### config.mk
export PLATFORM = ihp-sg13g2
export DESIGN_NAME = sha3_round_controller
export DESIGN_NICKNAME = d
export VERILOG_FILES = /design/src/rtl/sha3_pkg.sv /design/src/rtl/sha3_round_counter.sv /design/src/rtl/sha3_round_controller.sv
export SDC_FILE = /design/constraint.sdc
export NUM_CORES = 1
export LEC_CHECK = 0
export BUFFER_PORTS_ARGS = -buffer_cell sg13g2_buf_2
export CORE_AREA = 18 18 81 84
export CTS_BUF_LIST = sg13g2_buf_16
export DETAILED_ROUTE_END_ITERATION = 8
export DIE_AREA = 0 0 99 102
export GPL_ROUTABILITY_DRIVEN = 0
export PLACE_DENSITY = 0.58
export SLEW_MARGIN = 0
export SYNTH_ARGS = -nofsm -noshare
export SYNTH_HDL_FRONTEND = slang
export SYNTH_SLANG_ARGS = --single-unit
### constraint.sdc
create_clock -name clk_i -period 0.9 [get_ports clk_i]
set_clock_uncertainty 0.15 [all_clocks]
set_input_delay 0 -clock clk_i [delete_from_list [all_inputs] [get_ports clk_i]]
set_output_delay 0 -clock clk_i [all_outputs]
set_load 0.01 [all_outputs]
### src/rtl/sha3_pkg.sv
// Shared types and constants for the SHA-3 round controller.
package sha3_pkg;

  localparam int Z_WIDTH        = 64;
  localparam int NUM_ROUNDS_DEF = 24;

  typedef logic [4:0] round_idx_t;

  typedef enum logic [1:0] {
    IDLE    = 2'd0,
    ROUND   = 2'd1,
    SQUEEZE = 2'd2
  } sha3_ctrl_state_e;

  // Legal configuration: the round index fits 5 bits and the unroll factor divides the round count.
  function automatic bit round_cfg_ok(input int num_rounds, input int rounds_per_cycle);
    return (rounds_per_cycle > 0) && (num_rounds <= 32) && (num_rounds >= rounds_per_cycle) &&
           ((num_rounds % rounds_per_cycle) == 0);
  endfunction

endpackage

### src/rtl/sha3_round_counter.sv
// Round-index counter: steps by ROUNDS_PER_CYCLE, flags the last step and returns to zero after it.
module sha3_round_counter
  import sha3_pkg::*;
#(
  parameter int NUM_ROUNDS       = NUM_ROUNDS_DEF,
  parameter int ROUNDS_PER_CYCLE = 1
) (
  input  logic       clk_i,
  input  logic       rst_i,
  input  logic       clr_i,
  input  logic       step_i,
  output round_idx_t idx_o,
  output logic       term_o
);

  localparam round_idx_t STEP     = round_idx_t'(ROUNDS_PER_CYCLE);
  localparam round_idx_t LAST_IDX = round_idx_t'(NUM_ROUNDS - ROUNDS_PER_CYCLE);

  round_idx_t idx_d;
  round_idx_t idx_q;

  assign term_o = (idx_q == LAST_IDX);
  assign idx_o  = idx_q;

  always_comb begin
    idx_d = idx_q;
    if (clr_i) begin
      idx_d = 5'd0;
    end else if (step_i) begin
      idx_d = term_o ? 5'd0 : idx_q + STEP;
    end else begin
      idx_d = idx_q;
    end
  end

  always_ff @(posedge clk_i) begin
    if (rst_i) begin
      idx_q <= 5'd0;
    end else begin
      idx_q <= idx_d;
    end
  end

endmodule

### src/rtl/sha3_round_controller.sv
// Keccak-f[1600] sequencing FSM: block absorb handshake, round stepping, digest handshake.
// Optional clock-enable input is built when SHA3_ROUND_CE_EN is defined.
module sha3_round_controller
  import sha3_pkg::*;
#(
  parameter int NUM_ROUNDS       = NUM_ROUNDS_DEF,
  parameter int ROUNDS_PER_CYCLE = 1
) (
  input  logic       clk_i,
  input  logic       rst_i,
`ifdef SHA3_ROUND_CE_EN
  input  logic       ce_i,
`endif
  input  logic       block_valid_i,
  input  logic       block_last_i,
  output logic       block_ready_o,
  output logic       absorb_en_o,
  output logic       state_clr_o,
  output logic       round_en_o,
  output round_idx_t round_idx_o,
  output logic       round_last_o,
  output logic       hash_valid_o,
  input  logic       hash_ready_i,
  output logic       busy_o
);

  if (!round_cfg_ok(NUM_ROUNDS, ROUNDS_PER_CYCLE)) begin : g_bad_cfg
    $error("sha3_round_controller: NUM_ROUNDS must be <= 32 and divisible by ROUNDS_PER_CYCLE");
  end

  sha3_ctrl_state_e state_q, state_d;
  logic             last_q, last_d;
  logic             first_q, first_d;
  logic             ce_s;
  logic             handshake_s;
  logic             step_s;
  logic             term_s;
  round_idx_t       idx_s;

`ifdef SHA3_ROUND_CE_EN
  assign ce_s = ce_i;
`else
  assign ce_s = 1'b1;
`endif

  assign handshake_s = !rst_i && ce_s && (state_q == IDLE) && block_valid_i;
  assign step_s      = !rst_i && ce_s && (state_q == ROUND);
  assign round_idx_o = rst_i ? 5'd0 : idx_s;

  sha3_round_counter #(
    .NUM_ROUNDS       (NUM_ROUNDS),
    .ROUNDS_PER_CYCLE (ROUNDS_PER_CYCLE)
  ) u_round_counter (
    .clk_i  (clk_i),
    .rst_i  (rst_i),
    .clr_i  (handshake_s),
    .step_i (step_s),
    .idx_o  (idx_s),
    .term_o (term_s)
  );

  always_ff @(posedge clk_i) begin
    if (rst_i) begin
      state_q <= IDLE;
      last_q  <= 1'b0;
      first_q <= 1'b1;
    end else begin
      state_q <= state_d;
      last_q  <= last_d;
      first_q <= first_d;
    end
  end

  // With the clock enable low every register holds its value.
  always_comb begin
    state_d = state_q;
    last_d  = last_q;
    first_d = first_q;
    if (ce_s) begin
      case (state_q)
        IDLE: begin
          if (block_valid_i) begin
            state_d = ROUND;
            last_d  = block_last_i;
            first_d = 1'b0;
          end else begin
            state_d = IDLE;
          end
        end
        ROUND: begin
          if (term_s) begin
            state_d = last_q ? SQUEEZE : IDLE;
          end else begin
            state_d = ROUND;
          end
        end
        SQUEEZE: begin
          if (hash_ready_i) begin
            state_d = IDLE;
            first_d = 1'b1;
            last_d  = 1'b0;
          end else begin
            state_d = SQUEEZE;
          end
        end
        default: begin
          state_d = IDLE;
        end
      endcase
    end else begin
      state_d = state_q;
    end
  end

  always_comb begin
    block_ready_o = 1'b0;
    absorb_en_o   = 1'b0;
    state_clr_o   = 1'b0;
    round_en_o    = 1'b0;
    round_last_o  = 1'b0;
    hash_valid_o  = 1'b0;
    busy_o        = 1'b0;
    if (rst_i) begin
      busy_o = 1'b0;
    end else begin
      busy_o = (state_q != IDLE);
      if (ce_s) begin
        case (state_q)
          IDLE: begin
            block_ready_o = 1'b1;
            absorb_en_o   = block_valid_i;
            state_clr_o   = block_valid_i && first_q;
          end
          ROUND: begin
            round_en_o   = 1'b1;
            round_last_o = term_s;
          end
          SQUEEZE: begin
            hash_valid_o = 1'b1;
          end
          default: begin
            block_ready_o = 1'b0;
          end
        endcase
      end else begin
        block_ready_o = 1'b0;
      end
    end
  end

endmodule

==> results of run 1 <==
## cell usage after synthesis (all sizes together)
cell and number:
buf 3, or3 1, nor3 1, nand2b 7, nand3b 2, inv 5
nor2 7, nor4 1, xnor2 1, nand2 1, o21ai 5, mux2 4
a21oi 6, nand3 2, nor2b 6, dfrbpq 9, and4 1, or2 1
and2 3, a21o 2, tiehi 1
## sequential cells by signal (all words and copies together), names as in the netlist
register and cells:
state_q 2, first_q 1, last_q 1, u_round_counter.idx_o 5
## metrics by stage
stage	instances	hold slack [ns]	setup WS, ns
6_report	118	0.0273	-0.0533
3_5_place_dp	104	0.0422	-0.0346
3_3_place_gp	104	0.0426	-0.00529
2_1_floorplan	77	-0.121	-0.0274
4_1_cts	117	0.0156	-0.0368
5_1_grt	118	0.0564	-0.0945
## tightest hold or removal path: cells and delay by family
family          cells  cell delay (ns)
compound gates      2             0.16
buf+inv             1             0.10
## power by group through the flow
stage                     registers [mW]  logic, mW  clock network [mW]
after CTS                          0.562      0.102               0.634
after floorplan                    0.564     0.0536                   0
after global placement             0.564     0.0870                   0
after detailed placement           0.564     0.0869                   0
final                              0.562      0.110               0.623
after global routing               0.564      0.121               0.660
## routing by layer
layer | global-route usage, % | wire [microns] | vias to the layer above
Metal2 | 8.18 | 1380 | 243
Metal3 | 4.76 | 809 | 2
Metal5 | 0 | 0 | -
Metal1 | - | - | 324
Metal4 | 0 | 2 | 0
## cells by family after synthesis
| family | Yosys count | synth area share, % |
|---|---|---|
| flops | 9 | 41.9 |
| other cells | 1 | 0.690 |
| mux | 4 | 6.90 |
| simple gates | 33 | 29.5 |
| buf+inv | 8 | 7.76 |
| xor+xnor | 1 | 1.38 |
| compound gates | 13 | 11.9 |
## layout by cell type (no fill, tap or decap), drive strengths merged, types with 4 or more instances in the layout
| master | synthesis | layout |
|---|---|---|
| a21oi | 6 | 6 |
| buf | 3 | 40 |
| dfrbpq | 9 | 9 |
| inv | 5 | 6 |
| mux2 | 4 | 4 |
| nand2b | 7 | 7 |
| nor2 | 7 | 7 |
| nor2b | 6 | 6 |
| o21ai | 5 | 5 |
| tiehi | 1 | 9 |
## final timing paths
check	start	endpoint
worst min-delay path	block_valid_i	u_round_counter.idx_o[1]
worst max-delay path	state_q[1]	u_round_counter.idx_o[3]
worst max register to register	state_q[1]	u_round_counter.idx_o[3]
worst min register to register	first_q	first_q
## layout make-up
| cell class | instances | area [sq um] |
|---|---|---|
| Fill cell | 259 | 2380 |
| Multi-Input combinational cell | 51 | 548 |
| Sequential cell | 9 | 445 |
| Timing Repair Buffer | 40 | 403 |
| Clock buffer | 3 | 136 |
| Tie cell | 9 | 65.3 |
| Inverter | 5 | 27.2 |
| Clock inverter | 1 | 5.44 |
## repair_timing
item                                    in CTS  in global routing
endpoints found under the hold margin        3                  0
setup buffers                                6                  2
pin swaps                                    5                  5
resized for setup                            4                  6
endpoints found under the setup margin       9                 13
hold buffers                                 3                  0
==> impl_metrics.env, run 1 <==
export IMPL_grt_total_usage_pct=3.15
export IMPL_cp_max_fo=4
export IMPL_ys_seq_elements=9
export IMPL_vias=569
export IMPL_p_int_mw=1.11
export IMPL_cp_start_kind="flop"
export IMPL_power_density_mw_per_mm2=795
export IMPL_numPortBuffers=16
export IMPL_drv_fanout=0
export IMPL_die_height_microns=102
export IMPL_detail_route_antenna_nets=0
export IMPL_drv_cap=0
export IMPL_end_kind="flop"
export IMPL_fin_util_pct=40.6
export IMPL_tns_ns=-0.204
export IMPL_antenna_found_initial=0
export IMPL_crit_path_top_delay_cell="dfrbpq_2"
export IMPL_clock_latency_ns=0.12
export IMPL_syn_inst=69
export IMPL_critical_path_top_delay_family="flip-flops"
export IMPL_hold_path_class="in -> reg"
export IMPL_worst_slack_ns=-0.0533
export IMPL_arrival_ns=0.80
export IMPL_fin_area_sq_mm=0.00163
export IMPL_required_ns=0.75
export IMPL_synth_top_area_share_pct=41.9
export IMPL_final_setup_viol_count=7
export IMPL_p_seq_share_pct=43.4
export IMPL_grt_pass1_vias=596
export IMPL_drive_gt1_share_pct=30.5
export IMPL_drc_errors=0
export IMPL_slew_viol_final=0
export IMPL_netSwitchingPower_mw=0.190
export IMPL_period_needed_ns=0.953
export IMPL_grt_max_degree=8
export IMPL_viasPerCell=4.82
export IMPL_synth_avg_cell_area_sq_um=15.3
export IMPL_violations="negative setup slack"
export IMPL_rsz0062_at_grt="true"
export IMPL_syn_cell_area_sq_mm=0.00105
export IMPL_wl_per_cell_microns=18.6
export IMPL_first_pass_iters=4
export IMPL_nets=124
export IMPL_rr_worst_depth=5
export IMPL_drtIter0Drc=35
export IMPL_finalCritPeriodShare_pct=106
export IMPL_fin_total_pwr_mw=1.30
export IMPL_slew_headroom_pct=94.9
export IMPL_cpPeakStageDelay_ns=0.20
export IMPL_p_leak_nw=159
export IMPL_coreArea_sq_mm=0.00401
export IMPL_p_comb_share_pct=8.5
export IMPL_grt_pass1_wl_mm=3.38
export IMPL_cp_num_cells=5
export IMPL_die_area_sq_mm=0.0101
export IMPL_root_buffer="buf_16"
export IMPL_cts_tree="done"
export IMPL_clk_pin_slew_ns=0.02
export IMPL_ir_drop_uv=4720
export IMPL_tap_cells=0
export IMPL_clock_path_buffers=2
export IMPL_htree_levels=1
export IMPL_ys_seq_area_share_pct=41.9
export IMPL_synth_area_leaders="dfrbpq_1, mux2_1, nand2b_1, a21oi_1, nor2_1"
export IMPL_switching_share_pct=14.7
export IMPL_critical_path_class="reg -> reg"
export IMPL_fmax_mhz=1050
export IMPL_area_growth_pct=54.8
export IMPL_status="finished with violations"
export IMPL_synth_top_area_cell="dfrbpq_1"
export IMPL_io_pins=17
export IMPL_worstMarginPinSlew_ns=0.128
export IMPL_grt_overflow=0
export IMPL_initial_core_util_pct=26.2
export IMPL_synth_cell_types=23
export IMPL_rows=17
export IMPL_yosys_warnings=1
export IMPL_clock_sinks=9
export IMPL_path_cells="buf_4, nor2b_2, nand3_1, buf_2, mux2_1"
export IMPL_min_path_cells=3
export IMPL_hpwl_mm=1.66
export IMPL_cts_buffers=3
export IMPL_n_antenna_cell=0
export IMPL_cp_buffers_inverters=2
export IMPL_finalHoldViolations=0
export IMPL_clkPwrFrac_pct=48.1
export IMPL_die_w_microns=99
export IMPL_r2r_slack_ns=-0.05
export IMPL_postPlaceCellArea_sq_mm=0.00134
export IMPL_drt_total_wl_mm=2.19
No activity file was read; power rests on OpenSTA's default activity.
==> run 2, diff against run 1 <==
--- a/config.mk
+++ b/config.mk
@@ -11,7 +11,7 @@
 export DETAILED_ROUTE_END_ITERATION = 8
 export DIE_AREA = 0 0 99 102
 export GPL_ROUTABILITY_DRIVEN = 0
-export PLACE_DENSITY = 0.58
+export PLACE_DENSITY_LB_ADDON = 0.1
 export SLEW_MARGIN = 0
 export SYNTH_ARGS = -nofsm -noshare
 export SYNTH_HDL_FRONTEND = slang
==> impl_metrics.env, run 2 (same netlist as run 1, synthesis figures left out) <==
export IMPL_status="finished with violations"
export IMPL_violations="negative setup slack"
export IMPL_holdWs_ns=0.0389
export IMPL_p_leak_nw=156
export IMPL_dp_cells=110
export IMPL_worstMarginPinSlew_ns=0.132
export IMPL_finalCritPeriodShare_pct=103
export IMPL_area_growth_pct=55.0
export IMPL_fmax_mhz=1080
export IMPL_place_ws_ns=-0.0148
export IMPL_end_kind="output pin"
export IMPL_required_ns=0.75
export IMPL_critical_path_class="reg -> out"
export IMPL_hpwl_mm=1.74
export IMPL_n_antenna_cell=0
export IMPL_ir_drop_uv=9760
export IMPL_clock_path_buffers=2
export IMPL_numPortBuffers=16
export IMPL_rsz0062_at_grt="true"
export IMPL_arrival_ns=0.78
export IMPL_drc_errors=0
export IMPL_power_density_mw_per_mm2=793
export IMPL_rows=17
export IMPL_wl_per_cell_microns=18.5
export IMPL_finalHoldViolations=0
export IMPL_period_needed_ns=0.930
export IMPL_drv_cap=0
export IMPL_io_pins=17
export IMPL_slew_headroom_pct=94.7
export IMPL_htree_levels=1
export IMPL_first_pass_iters=2
export IMPL_drv_fanout=0
export IMPL_root_buffer="buf_16"
export IMPL_drt_total_wl_mm=2.23
export IMPL_viasPerCell=4.83
export IMPL_worst_slack_ns=-0.0296
export IMPL_hold_path_class="in -> reg"
export IMPL_cts_buffers=3
export IMPL_drive_gt1_share_pct=27.3
export IMPL_cts_tree="done"
export IMPL_largest_reg_flops=5
export IMPL_clk_pin_slew_ns=0.02
export IMPL_cp_max_fo=4
export IMPL_grt_overflow=0
export IMPL_detail_route_antenna_nets=0
export IMPL_cp_start_kind="flop"
export IMPL_grt_pass1_vias=611
export IMPL_final_setup_viol_count=8
export IMPL_finalNonFillerCells=121
export IMPL_die_area_sq_mm=0.0101
export IMPL_vias=585
export IMPL_clock_latency_ns=0.12
export IMPL_fin_util_pct=40.7
export IMPL_rr_worst_depth=5
export IMPL_grt_pass1_wl_mm=3.54
export IMPL_layout_common_cells="buf_1, buf_2, tiehi, nand2b_1, dfrbpq_1"
export IMPL_final_common_cell="buf_1"
export IMPL_clock_sinks=9
export IMPL_grt_total_usage_pct=3.31
export IMPL_slew_viol_final=0
export IMPL_die_height_microns=102
export IMPL_grt_max_degree=9
export IMPL_min_path_cells=3
export IMPL_die_w_microns=99
export IMPL_tap_cells=0
export IMPL_antenna_found_initial=0
export IMPL_initial_core_util_pct=26.2
export IMPL_drtIter0Drc=35
export IMPL_nets=127
export IMPL_coreArea_sq_mm=0.00401
-- run 2: worst paths after layout --
| path | start | slack (ns) | endpoint |
|---|---|---|---|
| worst max-delay path | state_q[0] | -0.03 | state_clr_o |
| worst min-delay path | block_valid_i | 0.04 | u_round_counter.idx_o[1] |
| worst max register to register | state_q[0] | -0.02 | last_q |
| worst min register to register | first_q | 0.20 | first_q |
-- run 2: metrics by stage --
stage | power [mW] | instance area (sq um) | setup TNS, ns
5_1_grt | 1.34 | 1630 | -0.765
2_1_floorplan | 0.617 | 1120 | -0.0548
3_5_place_dp | 0.653 | 1360 | -0.0277
6_report | 1.29 | 1630 | -0.140
4_1_cts | 1.31 | 1590 | -0.130
3_3_place_gp | 0.654 | 1360 | -0.0713
-- run 2: power by group --
part / total, mW / internal (mW) / switching (mW)
Clock: 0.634 / 0.488 / 0.146
Sequential: 0.562 / 0.557 / 0.00517
Combinational: 0.0979 / 0.0488 / 0.0491
Total: 1.29 / 1.09 / 0.200
-- run 2: final cells by class --
class	instances	area [sq um]
sequential	9	445
fill	270	2380
clock buffer	3	136
multi-input combinational	51	555
timing repair buffer	43	397
tie	9	65.3
inverter	5	27.2
clock inverter	1	5.44
-- run 2: critical path, cell delays in order, from the launching register on --
cell,delay [ns]
dfrbpq_2,0.19
buf_2,0.08
nor3_2,0.10
and2_1,0.13
and2_1,0.09
buf_2,0.08
-- run 2: repair_timing --
action / CTS / global route
endpoints found under the hold margin: 3 / 0
cloned: 0 / 0
resized for setup: 7 / 4
endpoints found under the setup margin: 10 / 10
pin swaps: 5 / 8
setup buffers: 4 / 3
hold buffers: 2 / 0
-- run 2: layer usage --
| layer | vias to the layer above | GRT usage (%) | routed length (microns) |
|---|---|---|---|
| Metal4 | 0 | 0 | 9 |
| Metal5 | - | 0 | 0 |
| Metal3 | 4 | 5.17 | 938 |
| Metal2 | 250 | 8.37 | 1290 |
| Metal1 | 331 | - | - |
==> run 3, diff against run 2 <==
==> constraint.sdc (replaced) <==
create_clock -name clk_i -period 1.17 [get_ports clk_i]
set_clock_uncertainty 0.15 [all_clocks]
set_input_delay 0 -clock clk_i [delete_from_list [all_inputs] [get_ports clk_i]]
set_output_delay 0 -clock clk_i [all_outputs]
set_load 0.01 [all_outputs]
==> impl_metrics.env, run 3 (same netlist as run 1, synthesis figures left out) <==
export IMPL_wl_per_cell_microns=20.3
export IMPL_drv_fanout=0
export IMPL_r2r_end="u_round_counter.idx_o[2]"
export IMPL_vias=514
export IMPL_first_pass_iters=4
export IMPL_layout_common_cells="buf_2, dfrbpq_1, tiehi, nand2b_1, nor2_1"
export IMPL_die_w_microns=99
export IMPL_period_needed_ns=1.06
export IMPL_path_cells="dlygate4sd3_1, buf_4, nor3_1, and2_1, and2_1, buf_2"
export IMPL_drtIter0Drc=39
export IMPL_cp_max_fo=8
export IMPL_wl_metal2_mm=1.18
export IMPL_slew_headroom_pct=93.0
export IMPL_cp_start_kind="input port"
export IMPL_rr_worst_depth=4
export IMPL_power_density_mw_per_mm2=691
export IMPL_wl_metal4_microns=9
export IMPL_grt_pass1_vias=575
export IMPL_drv_cap=0
export IMPL_clk_pin_slew_ns=0.02
export IMPL_drive_gt1_share_pct=21.8
export IMPL_rows=17
export IMPL_viasPerCell=5.09
export IMPL_worstMarginPinSlew_ns=0.176
export IMPL_postPlaceCellArea_sq_mm=0.00123
export IMPL_antenna_found_initial=0
export IMPL_rsz0062_at_grt="false"
export IMPL_detail_route_antenna_nets=0
export IMPL_io_pins=17
export IMPL_worst_slack_ns=0.111
export IMPL_critPathMostFrequentCell="and2_1"
export IMPL_holdWs_ns=0.0320
export IMPL_fmax_mhz=944
export IMPL_place_ws_ns=0.205
export IMPL_crit_start="rst_i"
export IMPL_n_antenna_cell=0
export IMPL_root_buffer="buf_16"
export IMPL_grt_max_degree=9
export IMPL_finalCritPeriodShare_pct=90.5
export IMPL_die_height_microns=102
export IMPL_nets=107
export IMPL_grt_overflow=0
export IMPL_tap_cells=0
export IMPL_cts_tree="done"
export IMPL_arrival_ns=0.91
export IMPL_finalHoldViolations=0
export IMPL_cpPeakStageDelay_ns=0.36
export IMPL_fin_total_pwr_mw=0.990
export IMPL_initial_core_util_pct=26.2
export IMPL_end_kind="output pin"
export IMPL_area_growth_pct=36.2
export IMPL_drc_errors=0
export IMPL_status="finished, final reports clean"
export IMPL_critical_path_class="in -> out"
export IMPL_final_common_cell="buf_2"
export IMPL_grt_total_usage_pct=3.15
export IMPL_cp_endpoint="state_clr_o"
export IMPL_ir_drop_uv=2530
export IMPL_wl_metal3_microns=855
export IMPL_final_setup_viol_count=0
export IMPL_drt_total_wl_mm=2.05
export IMPL_numPortBuffers=16
export IMPL_die_area_sq_mm=0.0101
export IMPL_p_leak_nw=167
export IMPL_coreArea_sq_mm=0.00401
export IMPL_cts_buffers=3
export IMPL_clock_latency_ns=0.12
export IMPL_hpwl_mm=1.65
export IMPL_htree_levels=1
export IMPL_clock_path_buffers=2
export IMPL_tns_ns=0
export IMPL_r2r_slack_ns=0.16
export IMPL_largest_reg_flops=5
export IMPL_hold_path_class="in -> reg"
export IMPL_grt_pass1_wl_mm=3.44
export IMPL_cts_setup_buffers=0
export IMPL_crit_path_top_delay_cell="dlygate4sd3_1"
export IMPL_clock_sinks=9
export IMPL_fin_area_sq_mm=0.00143
export IMPL_required_ns=1.02
export IMPL_slew_viol_final=0
export IMPL_regToRegStartpoint="state_q[1]"
## run 3: cell count changes in the layout (fill, tap and decap cells not counted), moves of 2 or more
cell / change
a21oi_2: -2
a21oi_1: +2
buf_2: -4
buf_4: +2
buf_1: -17
dfrbpq_2: -2
buf_8: -2
dfrbpq_1: +2
## run 3: area by class of cell
cell class	instances	area, sq um
fill	276	2580
multi-input combinational	51	523
sequential	9	441
timing repair buffer	23	236
clock buffer	3	136
tie	9	65.3
inverter	5	27.2
clock inverter	1	5.44
## run 3: worst max-delay path, delay by kind of cell
kind | cells | cell delay [ns]
simple gates | 3 | 0.36
buf+inv | 3 | 0.54
## run 3: stage by stage
stage                     cells  utilization, %
after floorplan              77               -
after global placement       94            30.7
after detailed placement     94            30.7
after CTS                   101            35.4
after global routing        101            35.7
final                       101            35.7
## run 3: power breakdown
group	switching (mW)	internal, mW
Sequential	0.00495	0.427
Clock	0.115	0.375
Combinational	0.0334	0.0339
Total	0.153	0.837
## run 3: layer usage
layer	vias up	share of wire, %	global-route usage (%)
Metal1	292	-	-
Metal5	-	0	0
Metal4	0	0.44	0
Metal2	218	58	8.18
Metal3	4	42	4.76
## run 3: how the worst min path moves through the flow
stage	from	end	slack (ns)	depth (start not counted)
6_report	block_valid_i	u_round_counter.idx_o[0]	0.03	3
5_1_grt	block_valid_i	u_round_counter.idx_o[0]	0.05	3
4_1_cts	block_valid_i	u_round_counter.idx_o[0]	0.03	3
3_5_place_dp	block_last_i	last_q	0.05	2
3_3_place_gp	block_last_i	last_q	0.05	2
2_1_floorplan	rst_i	round_idx_o[2]	-0.12	1
## run 3: timing repair
| action | CTS | global route |
|---|---|---|
| gates resized for setup | 0 | 3 |
| hold buffers | 3 | 0 |
| hold endpoints to repair | 4 | 0 |
| endpoints found under the setup margin | 0 | 2 |
